===== src/rtl/sram512x8_port.sv =====
// sram512x8_port
//   Valid/ready front-end for a single-port SRAM macro with a registered
//   read output (SRAM1RW512x8). Each accepted request becomes one macro
//   operation in the same cycle. Reads return data one cycle later on the
//   response channel. A 2-entry skid FIFO absorbs response backpressure.
//
//   Optional feature macro: SRAM_PORT_INIT_EN
//     When defined, the block zero-fills the whole array after every reset,
//     one word per cycle, before it accepts requests.
//
// Ports
//   clk, rst_n            clock (also macro CE), async active-low reset
//   req_valid/req_ready   request handshake
//   req_we/addr/wdata     request payload (we=1 write, 0 read)
//   rsp_valid/rsp_ready   response handshake (reads only)
//   rsp_rdata             read data
//   sram_csb/web/oeb      macro strobes, active low
//   sram_a, sram_i        macro address / write data
//   sram_o                macro registered read data
module sram512x8_port #(
   parameter int ADDR_W = 9,
   parameter int DATA_W = 8
) (
   input  logic              clk,
   input  logic              rst_n,
   input  logic              req_valid,
   output logic              req_ready,
   input  logic              req_we,
   input  logic [ADDR_W-1:0] req_addr,
   input  logic [DATA_W-1:0] req_wdata,
   output logic              rsp_valid,
   input  logic              rsp_ready,
   output logic [DATA_W-1:0] rsp_rdata,
   output logic              sram_csb,
   output logic              sram_web,
   output logic              sram_oeb,
   output logic [ADDR_W-1:0] sram_a,
   output logic [DATA_W-1:0] sram_i,
   input  logic [DATA_W-1:0] sram_o
);

   logic                   running;   // accepting requests this cycle
   logic                   acc;
   logic                   rd_pend;   // sram_o carries read data this cycle
   logic [1:0]             cnt;       // skid FIFO occupancy
   logic                   wr_ptr;
   logic                   rd_ptr;
   logic [1:0][DATA_W-1:0] fifo_q;
   logic                   push;
   logic                   pop;

`ifdef SRAM_PORT_INIT_EN
   typedef enum logic {S_INIT, S_RUN} state_t;

   state_t            state, state_nxt;
   logic [ADDR_W-1:0] init_addr;
   logic              init_wr;

   always_ff @(posedge clk or negedge rst_n) begin
      if (!rst_n) begin
         state     <= S_INIT;
         init_addr <= '0;
      end else begin
         state <= state_nxt;
         if (state == S_INIT) init_addr <= init_addr + 1'b1;
      end
   end

   // rst_n gates the strobes so nothing reaches the macro while in reset.
   always_comb begin
      state_nxt = state;
      init_wr   = 1'b0;
      running   = 1'b0;
      case (state)
         S_INIT: begin
            init_wr = rst_n;
            if (init_addr == {ADDR_W{1'b1}}) state_nxt = S_RUN;
         end
         S_RUN:   running = rst_n;
         default: state_nxt = S_INIT;
      endcase
   end

   assign sram_csb = ~(acc | init_wr);
   assign sram_web = ~((acc & req_we) | init_wr);
   assign sram_oeb = ~(acc & ~req_we);
   assign sram_a   = init_wr ? init_addr : req_addr;
   assign sram_i   = init_wr ? '0 : req_wdata;
`else
   // Combinational rst_n term keeps req_ready (and so every strobe) low
   // while reset is held, and lets the block run from the first cycle after.
   assign running  = rst_n;

   assign sram_csb = ~acc;
   assign sram_web = ~(acc & req_we);
   assign sram_oeb = ~(acc & ~req_we);
   assign sram_a   = req_addr;
   assign sram_i   = req_wdata;
`endif

   // Count the in-flight read in rd_pend so the FIFO can never overflow;
   // req_ready depends only on state, never on rsp_ready.
   assign req_ready = running & ((cnt + {1'b0, rd_pend}) < 2'd2);
   assign acc       = req_valid & req_ready;

   // Empty FIFO: present the macro output directly (bypass).
   assign rsp_valid = rd_pend | (cnt != 2'd0);
   assign rsp_rdata = (cnt == 2'd0) ? sram_o : fifo_q[rd_ptr];

   assign pop  = (cnt != 2'd0) & rsp_ready;
   // Macro data must be captured unless it left through the bypass.
   assign push = rd_pend & ((cnt != 2'd0) | ~rsp_ready);

   always_ff @(posedge clk or negedge rst_n) begin
      if (!rst_n) begin
         rd_pend <= 1'b0;
         cnt     <= 2'd0;
         wr_ptr  <= 1'b0;
         rd_ptr  <= 1'b0;
      end else begin
         rd_pend <= acc & ~req_we;
         case ({push, pop})
            2'b10:   cnt <= cnt + 2'd1;
            2'b01:   cnt <= cnt - 2'd1;
            default: cnt <= cnt;
         endcase
         if (push) wr_ptr <= ~wr_ptr;
         if (pop)  rd_ptr <= ~rd_ptr;
      end
   end

   always_ff @(posedge clk) begin
      if (push) fifo_q[wr_ptr] <= sram_o;
   end

endmodule


===== config.mk =====
export PLATFORM = ihp-sg13g2
export DESIGN_NAME = sram512x8_port
export DESIGN_NICKNAME = d
export VERILOG_FILES = /design/src/rtl/sram512x8_port.sv
export SDC_FILE = /design/constraint.sdc
export NUM_CORES = 1
export LEC_CHECK = 0
export ABC_AREA = 1
export BUFFER_PORTS_ARGS = -buffer_cell sg13g2_buf_2
export CAP_MARGIN = 20
export CORE_MARGIN = 22
export CORE_UTILIZATION = 52
export CTS_CLUSTER_DIAMETER = 50
export DETAILED_ROUTE_END_ITERATION = 16
export GPL_TIMING_DRIVEN = 0
export MAX_ROUTING_LAYER = Metal4
export PLACE_DENSITY = 0.86
export SLEW_MARGIN = 20
export SYNTH_ARGS = -nofsm -noshare
export SYNTH_HDL_FRONTEND = slang
export SYNTH_SLANG_ARGS = --single-unit

===== constraint.sdc =====
create_clock -name clk -period 1.8 [get_ports clk]
set_input_delay 0.27 -clock clk [delete_from_list [all_inputs] [get_ports clk]]
set_output_delay 0.27 -clock clk [all_outputs]
set_load 0.02 [all_outputs]

==> Word level (Yosys, flattened, before mapping) <==
Cells that the tools add are included.
{ "totals": {"ff_bits": 21, "input_bits": 30, "out_inout_bits": 30, "elab_cells": 41} }
{ "op_classes": {"n_addsub": 3, "order_cmp": 4, "eq_ne": 2, "muxes": 7, "n_bitwise": 15, "n_reduce_logical": 4} }
{ "op_table": {"columns": ["cell", "n"], "rows": [
  ["two-way mux 8 bit", 4],
  ["bitwise mux 16 bit", 1],
  ["demux 8 bit (select 1 bit)", 1],
  ["inverter 1 bit", 7],
  ["AND 1 bit", 6],
  ["< comparator 1 x 2 -> 1 bit, second input constant", 2],
  ["case mux 2 bit (2 select lines)", 1],
  ["nonzero test 2 bit", 2],
  ["adder 2 x 1 -> 2 bit", 1],
  ["adder 2 x 1 -> 2 bit, second input constant", 1],
  ["== test 2 x 1 -> 1 bit, second input constant", 1],
  ["== test 2 bit, second input constant", 1],
  ["zero test 2 bit", 1],
  ["< comparator 2 bit, second input constant", 1],
  ["OR 1 bit", 2],
  ["subtractor 2 x 1 -> 2 bit, second input constant", 1],
  ["greater-or-equal comparator 1 bit, second input constant", 1],
  ["logical AND 1 bit", 1]
]} }

==> Logic depth before layout (Yosys ltp) <==
Gate-level depths: netlist of the first run.
{ "depth": {"depth_word": 6, "mapped_depth": 7, "ltp_nobuf": 6} }

==> Worst setup path after synthesis of the first run <==
OpenSTA, ideal clock, no wires.
{ "synth_path": {"path_kind": "reg-to-output", "from": "register cnt[0]", "to": "output port rsp_rdata[6]", "arrival_ns": 0.739, "required_time_ns": 1.530, "path_slack_ns": 0.791, "stages_incl_launch_ff": 6, "n_path_buf": 2, "path_cell_list": "dfrbpq_1 > nor2_2 > buf_8 > buf_1 > a21oi_1 > a22oi_1"} }
{ "synth_via": {"elab_chain_len": 2} }
{ "synth_lines": {"columns": ["element", "line_no", "rtl"], "rows": [
  ["from (decl)", "45", "logic [1:0] cnt;"],
  ["from (signal assigned)", "123", "2'b10: cnt <= cnt + 2'd1;"],
  ["from (signal assigned)", "124", "2'b01: cnt <= cnt - 2'd1;"],
  ["from (signal assigned)", "125", "default: cnt <= cnt;"],
  ["zero test 2 bit", "108", "assign rsp_rdata = (cnt == 2'd0) ? sram_o : fifo_q[rd_ptr];"],
  ["two-way mux 8 bit", "108", null],
  ["to (decl)", "33", "output logic [DATA_W-1:0] rsp_rdata,"]
]} }
No other way between the ends.

==> Worst setup path after layout of the first run <==
Ends and elaborated chain as after synthesis.

==> results of run 1 <==
## stage by stage
stage | setup WS (ns) | util, % | std cells
after global routing | 0.009614 | 71.60 | 231
after CTS | 0.1510 | 71.60 | 231
after global placement | 0.6642 | 68.70 | 216
final | 0.1636 | 71.60 | 231
after floorplan | 0.7913 | - | 174
after detailed placement | 0.3869 | 70.01 | 223
## synthesized netlist by cell type
| cell | number |
|---|---|
| nand2_1 | 47 |
| buf_1 | 21 |
| dfrbpq_1 | 21 |
| nand3_1 | 20 |
| inv_1 | 13 |
| a21oi_1 | 10 |
| a22oi_1 | 8 |
| xnor2_1 | 3 |
| buf_8 | 2 |
| nand4_1 | 2 |
| nor2_1 | 2 |
| nor2b_1 | 2 |
| a21oi_2 | 1 |
| and2_1 | 1 |
| buf_4 | 1 |
| inv_4 | 1 |
| nand2b_1 | 1 |
| nor2_2 | 1 |
| or2_1 | 1 |
| tiehi | 1 |
## cells by family after synthesis
group                  synth area share (%)
buffers and inverters                 13.55
AND/OR/NAND/NOR                       28.18
other                                0.3325
XOR/XNOR                              1.995
flip-flops                            47.14
AO/OA/AOI/OAI                         8.799
## where the power goes
part           switching [mW]  internal (mW)
Clock                   0.105         0.0606
Sequential             0.0710          0.902
Combinational           0.428          0.289
Total                   0.604           1.25
## flip-flops by register name, indices dropped and copies added, names as in the netlist
signal	count
wr_ptr	1
rd_ptr	1
cnt	2
fifo_q	16
rd_pend	1
## per-layer routing
layer | GRT usage, % | routed length (um)
Metal4 | 0.2397 | 212
Metal5 | - | 0
Metal3 | 9.490 | 2253
Metal2 | 16.70 | 2736
## worst paths after layout
check	end	slack (ns)	from	cells after the start
worst max register to register	fifo_q[7]	0.61	wr_ptr	8
max in group asynchronous	wr_ptr	1.48	rst_n	1
worst min-delay path	rd_pend	0.21	req_we	2
worst max-delay path	rsp_rdata[6]	0.16	cnt[0]	8
worst min register to register	fifo_q[6]	0.30	fifo_q[6]	2
min in group asynchronous	cnt[1]	0.30	rst_n	1
## layout make-up
type | count | share of cell area, %
plain buffers | 24 | 7.687
clock buffers | 5 | 1.629
clock inverters | 3 | 0.5863
inverters | 14 | 2.932
multi-input cells | 99 | 30.55
flip-flops and latches | 21 | 36.94
tie cells | 16 | 4.169
repair buffers | 49 | 15.50
## critical path, stage by stage, from the launching register on
cell	delay, ns
dfrbpq_1	0.22
nor2_2	0.10
buf_8	0.09
buf_1	0.16
buf_1	0.15
buf_1	0.19
a21oi_1	0.07
a22oi_1	0.08
buf_2	0.11
==> results_tabular.tex, run 1 <==
\begin{tabular}{lr}
\hline
Metric & Value \\
\hline
\multicolumn{2}{l}{\textbf{Routing}} \\
\quad Overall via count from detail\_route & 1161 \\
\quad Total wirelength of the detailed-routed design & 5202 um \\
\quad Routed wire per std cell & 22.52 um \\
\quad Routed Antenna Nets & 0 \\
\quad Residual DRC count & 0 \\
\quad Vias per cell & 5.026 \\
\quad Starting DRT DRC Count & 76 \\
\quad Number of detailed-routing iterations run before antenna repair & 4 \\
\multicolumn{2}{l}{\textbf{GRT}} \\
\quad Via count of the first global-routing pass & 1254 \\
\quad Pin count of the biggest net entering global routing & 9 \\
\quad Leftover overflow at the end of global routing & 0 \\
\quad Number of antenna violations at the first check in global routing & 0 \\
\quad Global-route usage over all layers & 8.879\% \\
\quad Global-route wire length before repair & 8150 um \\
\multicolumn{2}{l}{\textbf{Final layout}} \\
\quad Diode insertion count for antenna repair & 0 \\
\quad Share of post-route cells with drive strength above 1 & 22.94\% \\
\quad Final instance area & 2785 um\^{}2 \\
\quad Footprint of the multi-input gates & 851.0 um\^{}2 \\
\quad Layout overhead on the synthesized area & 27.60\% \\
\quad NumNets Final & 260 \\
\quad Seq. cell area & $\sim$1000 um\^{}2 \\
\quad \# fillers & 191 \\
\quad Leading cell types in the layout, fill and taps excluded & nand2\_1, buf\_2, buf\_1 \\
\multicolumn{2}{l}{\textbf{Yosys}} \\
\quad Cell type contributing the most total cell area after synthesis & dfrbpq\_1 \\
\quad Total of flip-flops plus latches after synthesis & 21 \\
\quad Count of distinct cell types in the synthesized netlist & 20 \\
\quad Number of warning messages in the yosys log & 1 \\
\quad Post-synth top area share & 47.14\% \\
\quad Gate Count Post-Synth & 159 \\
\quad Post-Syn Area per Cell & 13.73 um\^{}2 \\
\quad Cell types occupying the most area after synthesis & dfrbpq\_1, nand2\_1, nand3\_1 \\
\quad Fraction of the yosys area taken by sequential cells & between 40\% and 50\% \\
\quad Cell area after technology mapping & 2183 um\^{}2 \\
\multicolumn{2}{l}{\textbf{Clock network}} \\
\quad Hold-fix buffer count after cts & 0 \\
\quad Clock-pin transition on the worst setup and hold timing paths & 0.06 ns \\
\quad Post-CTS sizing & 0 \\
\quad Clock buffer count from CTS & 5 \\
\quad Count of clock tree sinks & 21 \\
\quad Clock tree root buffer cell & buf\_2 \\
\quad Post-CTS repair timing setup buffer count & 0 \\
\quad Deepest level of the CTS H-tree & 2 \\
\quad Clock Latency Late Sink & 0.20 ns \\
\quad Buffer depth of the longest clock path & 2 \\
\quad TritonCTS clock tree & done \\
\multicolumn{2}{l}{\textbf{STA}} \\
\quad Skew final & 0.005549 ns \\
\quad Number of max-fanout violations in the final report & 0 \\
\quad Fmax & 0.6111 GHz \\
\quad Min Clock Period, post-route & 1.636 ns \\
\quad Rel. slew slack & 91.71\% \\
\quad Final hold slack & 0.2077 ns \\
\quad Part of the cycle the worst path needs & between 90\% and 100\% \\
\quad Pin slew with the least headroom to its limit & slightly above 0.2 ns \\
\quad Count of final hold-check violations & 0 \\
\quad Total Neg Setup Slack & 0 ns \\
\quad RSZ-0062 raised after global routing & no \\
\quad Setup violators final & 0 \\
\quad Final Max Tran Viols & 0 \\
\multicolumn{2}{l}{\textbf{Power}} \\
\quad Pwr/cell area & 666.2 nW/um\^{}2 \\
\quad Overall power consumption & 1.856 mW \\
\quad Max rail drop VDD & 9575 uV \\
\quad Pleak & 84.04 nW \\
\multicolumn{2}{l}{\textbf{Run}} \\
\quad Max-cap violations & 0 \\
\multicolumn{2}{l}{\textbf{Setup path}} \\
\quad Required time at the endpoint of the critical path & around 1.5 ns \\
\quad Crit path DAT & 1.37 ns \\
\quad Startpoint class of the critical path & flip-flop \\
\quad Worst Setup End Kind & output port \\
\quad Max Fanout on Critical Path & 8 \\
\quad Setup CP Type & reg2out \\
\multicolumn{2}{l}{\textbf{Place}} \\
\quad Input/output buffers & 42 \\
\quad Placed Area & 2723 um\^{}2 \\
\quad Final RePlAce weighted congestion & $\sim$0.75 \\
\quad Final HPWL from detailed placement & approximately 4300 um \\
\multicolumn{2}{l}{\textbf{Floorplan}} \\
\quad Core Rows & 16 \\
\quad Area of the die & 11840 um\^{}2 \\
\quad I/O pin count & 60 \\
\quad Placeable core area & 3890 um\^{}2 \\
\quad Tap Cells & 0 \\
\quad Die height & between 100 and 150 um \\
\quad Die boundary width & 108.8 um \\
\quad Effective utilization at floorplan & 56.11\% \\
\multicolumn{2}{l}{\textbf{Outcome}} \\
\quad Run status & finished clean \\
\multicolumn{2}{l}{\textbf{Worst hold path}} \\
\quad Worst min-delay path class & in2reg \\
\hline
\end{tabular}
Power figures use the tool's default switching activity.
==> run 2, diff against run 1 <==
- PLACE_DENSITY: 0.86 -> 0.89
==> results_tabular.tex, run 2 (synthesis results as in run 1) <==
\begin{tabular}{lr}
\hline
Metric & Value \\
\hline
\multicolumn{2}{l}{\textbf{Setup path}} \\
\quad FF-to-FF path depth & 8 (unchanged) \\
\quad Worst setup endpoint & rsp\_rdata[6] \\
\quad Launching element of the worst setup path & cnt[0] \\
\quad Setup CP Type & reg2out \\
\quad Number of stages on the worst setup path & 8 (unchanged) \\
\quad Launching point of the worst reg2reg path & wr\_ptr \\
\quad Highest-delay cell along the critical path & dfrbpq\_1 \\
\quad Crit path DAT & 1.37 ns (about the same) \\
\quad Startpoint class of the critical path & flip-flop \\
\quad Crit path largest cell delay & 0.23 ns (about the same) \\
\quad Cell-by-cell listing of the critical path & nor2\_2 > buf\_8 > buf\_1 > buf\_1 > buf\_1 > a21oi\_1 > a22oi\_1 > buf\_2 \\
\quad Flop2flop setup slack & 0.60 ns (about the same) \\
\quad Buffer and inverter count on the worst path & 5 (unchanged) \\
\quad Most frequent cell on the critical path & buf\_1 \\
\quad Category of cells accounting for the largest share of critical-path delay & buffers and inverters \\
\quad Required time at the endpoint of the critical path & 1.53 ns (about the same) \\
\quad Worst Setup End Kind & output port \\
\quad Max Fanout on Critical Path & 8 (unchanged) \\
\quad End of the worst register-to-register path & fifo\_q[7] \\
\multicolumn{2}{l}{\textbf{Place}} \\
\quad Post-Place Cells & 223 (unchanged) \\
\quad Final HPWL from detailed placement & 4247 um (-1.7\%) \\
\quad Final RePlAce weighted congestion & 0.6913 (-8.0\%) \\
\quad Placed Area & 2723 um\^{}2 (unchanged) \\
\quad Input/output buffers & 42 (unchanged) \\
\multicolumn{2}{l}{\textbf{Floorplan}} \\
\quad I/O pin count & 60 (unchanged) \\
\quad Die boundary width & 108.8 um (unchanged) \\
\quad Effective utilization at floorplan & 56.11\% (unchanged) \\
\quad Die height & 108.8 um (unchanged) \\
\quad Tap Cells & 0 (unchanged) \\
\quad Area of the die & 11840 um\^{}2 (unchanged) \\
\quad Placeable core area & 3890 um\^{}2 (unchanged) \\
\quad Core Rows & 16 (unchanged) \\
\multicolumn{2}{l}{\textbf{GRT}} \\
\quad Pin count of the biggest net entering global routing & 9 (unchanged) \\
\quad Via count of the first global-routing pass & 1197 (-4.5\%) \\
\quad Global-route usage over all layers & 8.675\% (-0.20 points) \\
\quad Global-route wire length before repair & 7977 um (-2.1\%) \\
\quad Leftover overflow at the end of global routing & 0 (unchanged) \\
\quad Number of antenna violations at the first check in global routing & 0 (unchanged) \\
\multicolumn{2}{l}{\textbf{Clock network}} \\
\quad Clock buffer count from CTS & 5 (unchanged) \\
\quad Hold-fix buffer count after cts & 0 (unchanged) \\
\quad Buffer depth of the longest clock path & 2 (unchanged) \\
\quad Post-CTS repair timing setup buffer count & 0 (unchanged) \\
\quad Clock-pin transition on the worst setup and hold timing paths & 0.06 ns (about the same) \\
\quad Clock tree root buffer cell & buf\_2 \\
\quad Count of clock tree sinks & 21 (unchanged) \\
\quad TritonCTS clock tree & done \\
\quad Deepest level of the CTS H-tree & 2 (unchanged) \\
\quad Clock Latency Late Sink & 0.21 ns (about the same) \\
\quad Post-CTS sizing & 0 (unchanged) \\
\multicolumn{2}{l}{\textbf{Final layout}} \\
\quad Final instance area & 2785 um\^{}2 (unchanged) \\
\quad Layout overhead on the synthesized area & 27.60\% (unchanged) \\
\quad Number of standard cells in the final layout excluding fillers & 231 (unchanged) \\
\quad NumNets Final & 260 (unchanged) \\
\quad Top Registers & fifo\_q x16, cnt x2 \\
\quad Largest reg by FF count & fifo\_q \\
\quad \# fillers & 200 (+4.7\%) \\
\quad Flip-flop count of the largest register, all copies and words added & 16 (unchanged) \\
\quad Share of post-route cells with drive strength above 1 & 22.94\% (unchanged) \\
\quad Diode insertion count for antenna repair & 0 (unchanged) \\
\quad Leading cell types in the layout, fill and taps excluded & nand2\_1, buf\_2, buf\_1 \\
\multicolumn{2}{l}{\textbf{STA}} \\
\quad Skew final & 0.01147 ns (+0.005922 ns) \\
\quad Total Neg Setup Slack & 0 ns (unchanged) \\
\quad Final Max Tran Viols & 0 (unchanged) \\
\quad Count of final hold-check violations & 0 (unchanged) \\
\quad Rel. slew slack & 91.80\% (+0.094 points) \\
\quad Min Clock Period, post-route & 1.636 ns (+0.00007500 ns) \\
\quad Part of the cycle the worst path needs & 90.91\% (about the same) \\
\quad Final hold slack & 0.1936 ns (-0.01408 ns) \\
\quad Fmax & 0.6111 GHz (about the same) \\
\quad Pin slew with the least headroom to its limit & 0.2055 ns (-0.002366 ns) \\
\quad Number of max-fanout violations in the final report & 0 (unchanged) \\
\quad RSZ-0062 raised after global routing & no \\
\quad Setup violators final & 0 (unchanged) \\
\multicolumn{2}{l}{\textbf{Worst hold path}} \\
\quad Cells on Worst Hold Path & 2 (unchanged) \\
\quad Worst min-delay path class & in2reg \\
\multicolumn{2}{l}{\textbf{Routing}} \\
\quad Routed wire per std cell & 22.29 um (-1.0\%) \\
\quad Vias per cell & 5.216 (+3.8\%) \\
\quad Number of detailed-routing iterations run before antenna repair & 4 (unchanged) \\
\quad Residual DRC count & 0 (unchanged) \\
\quad Total wirelength of the detailed-routed design & 5148 um (-1.0\%) \\
\quad Routed Antenna Nets & 0 (unchanged) \\
\quad Overall via count from detail\_route & 1205 (+3.8\%) \\
\quad Starting DRT DRC Count & 103 (+36\%) \\
\multicolumn{2}{l}{\textbf{Power}} \\
\quad Max rail drop VDD & 5531 uV (-42\%) \\
\quad Pwr/cell area & 668.7 nW/um\^{}2 (+0.38\%) \\
\quad Pleak & 80.88 nW (-3.8\%) \\
\quad Overall power consumption & 1.863 mW (+0.38\%) \\
\multicolumn{2}{l}{\textbf{Run}} \\
\quad Max-cap violations & 0 (unchanged) \\
\multicolumn{2}{l}{\textbf{Outcome}} \\
\quad Run status & finished clean \\
\hline
\end{tabular}
==> run 2: cell counts in the layout (fill, tap and decap cells not counted) <==
Identical to the previous run, type by type.
==> run 2: area by class of cell <==
cell class	count	area (um^2)	share of cell area, %
Multi-Input combinational cell	99	851.0	30.55
Tie cell	16	116.1	4.169
Timing Repair Buffer	49	431.8	15.50
Sequential cell	21	1029	36.94
Buffer	24	214.1	7.687
Clock inverter	3	16.33	0.5863
Clock buffer	5	45.36	1.629
Inverter	14	81.65	2.932
==> run 2: metal layers <==
metal	up-vias	wire length [um]	share of wire (%)	track usage [%]
Metal2	520	2680	52	16.22
Metal4	0	230	4.5	0
Metal1	641	-	-	-
Metal3	44	2237	43	9.520
Metal5	-	0	0	-
==> run 2: power by group <==
| group | internal [mW] | total, mW | switching [mW] |
|---|---|---|---|
| clock | 0.0607 | 0.169 | 0.109 |
| combinational | 0.289 | 0.722 | 0.433 |
| sequential | 0.901 | 0.971 | 0.0697 |
| total | 1.25 | 1.86 | 0.611 |
==> run 2: how the worst min path moves through the flow <==
stage	from	to	slack (ns)
2_1_floorplan	fifo_q[0]	fifo_q[0]	0.27
3_3_place_gp	fifo_q[9]	fifo_q[9]	0.28
3_5_place_dp	fifo_q[2]	fifo_q[2]	0.29
4_1_cts	req_we	rd_pend	0.19
5_1_grt	req_we	rd_pend	0.17
6_report	req_we	rd_pend	0.19
==> run 2: stage by stage <==
step / utilization [%] / worst slack [ns]
2_1_floorplan: - / 0.7913
3_3_place_gp: 68.70 / 0.6216
6_report: 71.60 / 0.1636
3_5_place_dp: 70.01 / 0.3835
5_1_grt: 71.60 / 0.03691
4_1_cts: 71.60 / 0.1451
==> run 3, diff against run 2 <==
- GPL_TIMING_DRIVEN: 0 -> 1
==> results_tabular.tex, run 3 (synthesis results as in run 1) <==
\begin{tabular}{lr}
\hline
Metric & Value \\
\hline
\multicolumn{2}{l}{\textbf{Outcome}} \\
\quad Run status & finished clean \\
\multicolumn{2}{l}{\textbf{Final layout}} \\
\quad Diode insertion count for antenna repair & 0 (unchanged) \\
\quad Largest reg by FF count & fifo\_q \\
\quad Layout overhead on the synthesized area & 11.06\% \\
\quad Top Registers & fifo\_q x16, cnt x2 \\
\quad Share of post-route cells with drive strength above 1 & 17.28\% (-5.7 points) \\
\quad NumNets Final & 220 (-15\%) \\
\quad Most frequent standard cell in the layout excluding fill and tap cells & nand2\_1 \\
\quad Flip-flop count of the largest register, all copies and words added & 16 (unchanged) \\
\quad Leading cell types in the layout, fill and taps excluded & nand2\_1, buf\_2, dfrbpq\_1 \\
\quad End-of-flow core utilization & 62.31\% (-9.3 points) \\
\multicolumn{2}{l}{\textbf{Clock network}} \\
\quad Count of clock tree sinks & 21 (unchanged) \\
\quad Clock Latency Late Sink & 0.20 ns (about the same) \\
\quad Post-CTS sizing & 0 (unchanged) \\
\quad Clock tree root buffer cell & buf\_2 \\
\quad Hold-fix buffer count after cts & 0 (unchanged) \\
\quad Buffer depth of the longest clock path & 2 (unchanged) \\
\quad Clock buffer count from CTS & 5 (unchanged) \\
\quad Clock-pin transition on the worst setup and hold timing paths & 0.06 ns (about the same) \\
\quad TritonCTS clock tree & done \\
\quad Post-CTS repair timing setup buffer count & 0 (unchanged) \\
\quad Deepest level of the CTS H-tree & 2 (unchanged) \\
\multicolumn{2}{l}{\textbf{Power}} \\
\quad Pleak & 97.54 nW (+21\%) \\
\quad Gate power share & 35.2\% (-3.6 points) \\
\quad Internal power component & 1.193 mW (-4.6\%) \\
\quad Psw & 0.5764 mW (-5.7\%) \\
\quad Pwr/cell area & 730.1 nW/um\^{}2 (+9.2\%) \\
\quad Max rail drop VDD & 7234 uV (+31\%) \\
\quad Switching Share & 32.57\% (-0.24 points) \\
\quad Sequential Power Share & 55.5\% (+3.4 points) \\
\quad Clock Power Share & 9.3\% (+0.2 points) \\
\multicolumn{2}{l}{\textbf{STA}} \\
\quad Rel. slew slack & 86.16\% (-5.6 points) \\
\quad Number of max-fanout violations in the final report & 0 (unchanged) \\
\quad Min Clock Period, post-route & 1.325 ns (-0.3117 ns) \\
\quad Skew final & 0.007444 ns (-0.004027 ns) \\
\quad Total Neg Setup Slack & 0 ns (unchanged) \\
\quad Count of final hold-check violations & 0 (unchanged) \\
\quad RSZ-0062 raised after global routing & no \\
\quad Part of the cycle the worst path needs & 73.60\% (-17 points) \\
\quad Pin slew with the least headroom to its limit & 0.3470 ns (+0.1415 ns) \\
\quad Setup violators final & 0 (unchanged) \\
\quad Final Max Tran Viols & 0 (unchanged) \\
\quad Fmax & 0.7549 GHz (+24\%) \\
\multicolumn{2}{l}{\textbf{Floorplan}} \\
\quad Die boundary width & 108.8 um (unchanged) \\
\quad Core Rows & 16 (unchanged) \\
\quad Area of the die & 11840 um\^{}2 (unchanged) \\
\quad I/O pin count & 60 (unchanged) \\
\quad Die height & 108.8 um (unchanged) \\
\quad Placeable core area & 3890 um\^{}2 (unchanged) \\
\quad Effective utilization at floorplan & 56.11\% (unchanged) \\
\quad Tap Cells & 0 (unchanged) \\
\multicolumn{2}{l}{\textbf{Setup path}} \\
\quad Crit path DAT & 1.05 ns (-0.32 ns) \\
\quad Required time at the endpoint of the critical path & 1.53 ns (about the same) \\
\quad Worst Setup End Kind & output port \\
\quad Setup CP Type & reg2out \\
\quad Max Fanout on Critical Path & 8 (unchanged) \\
\quad Startpoint class of the critical path & flip-flop \\
\multicolumn{2}{l}{\textbf{Routing}} \\
\quad Residual DRC count & 0 (unchanged) \\
\quad Routed Antenna Nets & 0 (unchanged) \\
\quad Starting DRT DRC Count & 73 (-29\%) \\
\quad Overall via count from detail\_route & 1067 (-11\%) \\
\quad Total wirelength of the detailed-routed design & 4420 um (-14\%) \\
\quad Number of detailed-routing iterations run before antenna repair & 4 (unchanged) \\
\quad Routed wire per std cell & 23.14 um (+3.8\%) \\
\quad Vias per cell & 5.586 (+7.1\%) \\
\multicolumn{2}{l}{\textbf{GRT}} \\
\quad Pin count of the biggest net entering global routing & 9 (unchanged) \\
\quad Global-route usage over all layers & 7.359\% (-1.3 points) \\
\quad Number of antenna violations at the first check in global routing & 0 (unchanged) \\
\quad Leftover overflow at the end of global routing & 0 (unchanged) \\
\quad Global-route wire length before repair & 6832 um (-14\%) \\
\quad Via count of the first global-routing pass & 1047 (-13\%) \\
\multicolumn{2}{l}{\textbf{Worst hold path}} \\
\quad Worst min-delay path class & in2reg \\
\multicolumn{2}{l}{\textbf{Place}} \\
\quad Final RePlAce weighted congestion & 0.6371 (-7.8\%) \\
\quad Final HPWL from detailed placement & 3588 um (-16\%) \\
\quad Input/output buffers & 25 (-40\%) \\
\multicolumn{2}{l}{\textbf{Run}} \\
\quad Max-cap violations & 0 (unchanged) \\
\hline
\end{tabular}
[run 3: changes by cell type in the layout (fill, tap and decap cells not counted)]
cell,before,now
buf_1,28,8
buf_2,47,30
buf_8,2,0
buf_4,1,0
[run 3: worst paths after layout]
| check | start | end | slack, ns | cells past startpoint |
|---|---|---|---|---|
| max | cnt[0] | rsp_rdata[1] | 0.48 | 5 |
| min | req_we | rd_pend | 0.20 | 2 |
| max reg2reg | cnt[0] | fifo_q[10] | 0.65 | 6 |
| min reg2reg | fifo_q[13] | fifo_q[13] | 0.30 | 2 |
| max in group asynchronous | rst_n | rd_ptr | 1.49 | 1 |
| min in group asynchronous | rst_n | cnt[0] | 0.29 | 1 |
[run 3: final cells by class]
type | count | area, um^2
repair buffers | 33 | 284.9
inverters | 14 | 81.65
multi-input cells | 99 | 851.0
tie cells | 16 | 116.1
fillers | 229 | 1466
clock buffers | 5 | 45.36
clock inverters | 3 | 16.33
flip-flops and latches | 21 | 1029
[run 3: power by group through the flow]
stage	Combinational (mW)	Sequential (mW)	Clock (mW)
detailed placement	0.627	0.996	0
floorplan	0.463	0.962	0
global route	0.692	0.996	0.184
CTS	0.629	0.984	0.170
global placement	0.605	0.988	0
finish	0.623	0.982	0.164
[run 3: worst max-delay path, cell delays in order (launching register included)]
cell and delay, ns:
dfrbpq_1 0.23, nor2_2 0.15, buf_1 0.19, a21oi_1 0.06, a22oi_1 0.10, buf_2 0.13
[run 3: routing by layer]
| layer | up-vias | wire [um] | global-route usage, % |
|---|---|---|---|
| Metal1 | 558 | - | - |
| Metal2 | 480 | 2540 | 15.38 |
| Metal3 | 29 | 1756 | 6.714 |
| Metal4 | 0 | 123 | 0.1998 |
| Metal5 | - | 0 | - |
[run 3: metrics by stage]
stage	area (um^2)	power, mW	worst slack, ns	cells	hold WS, ns
finish	2424	1.770	0.4752	191	0.2003
global route	2424	1.872	0.3801	191	0.1790
CTS	2424	1.783	0.4594	191	0.1911
detailed placement	2362	1.623	0.6716	183	0.2843
global placement	2362	1.593	0.7477	183	0.2811
floorplan	2292	1.426	0.7913	174	0.2715
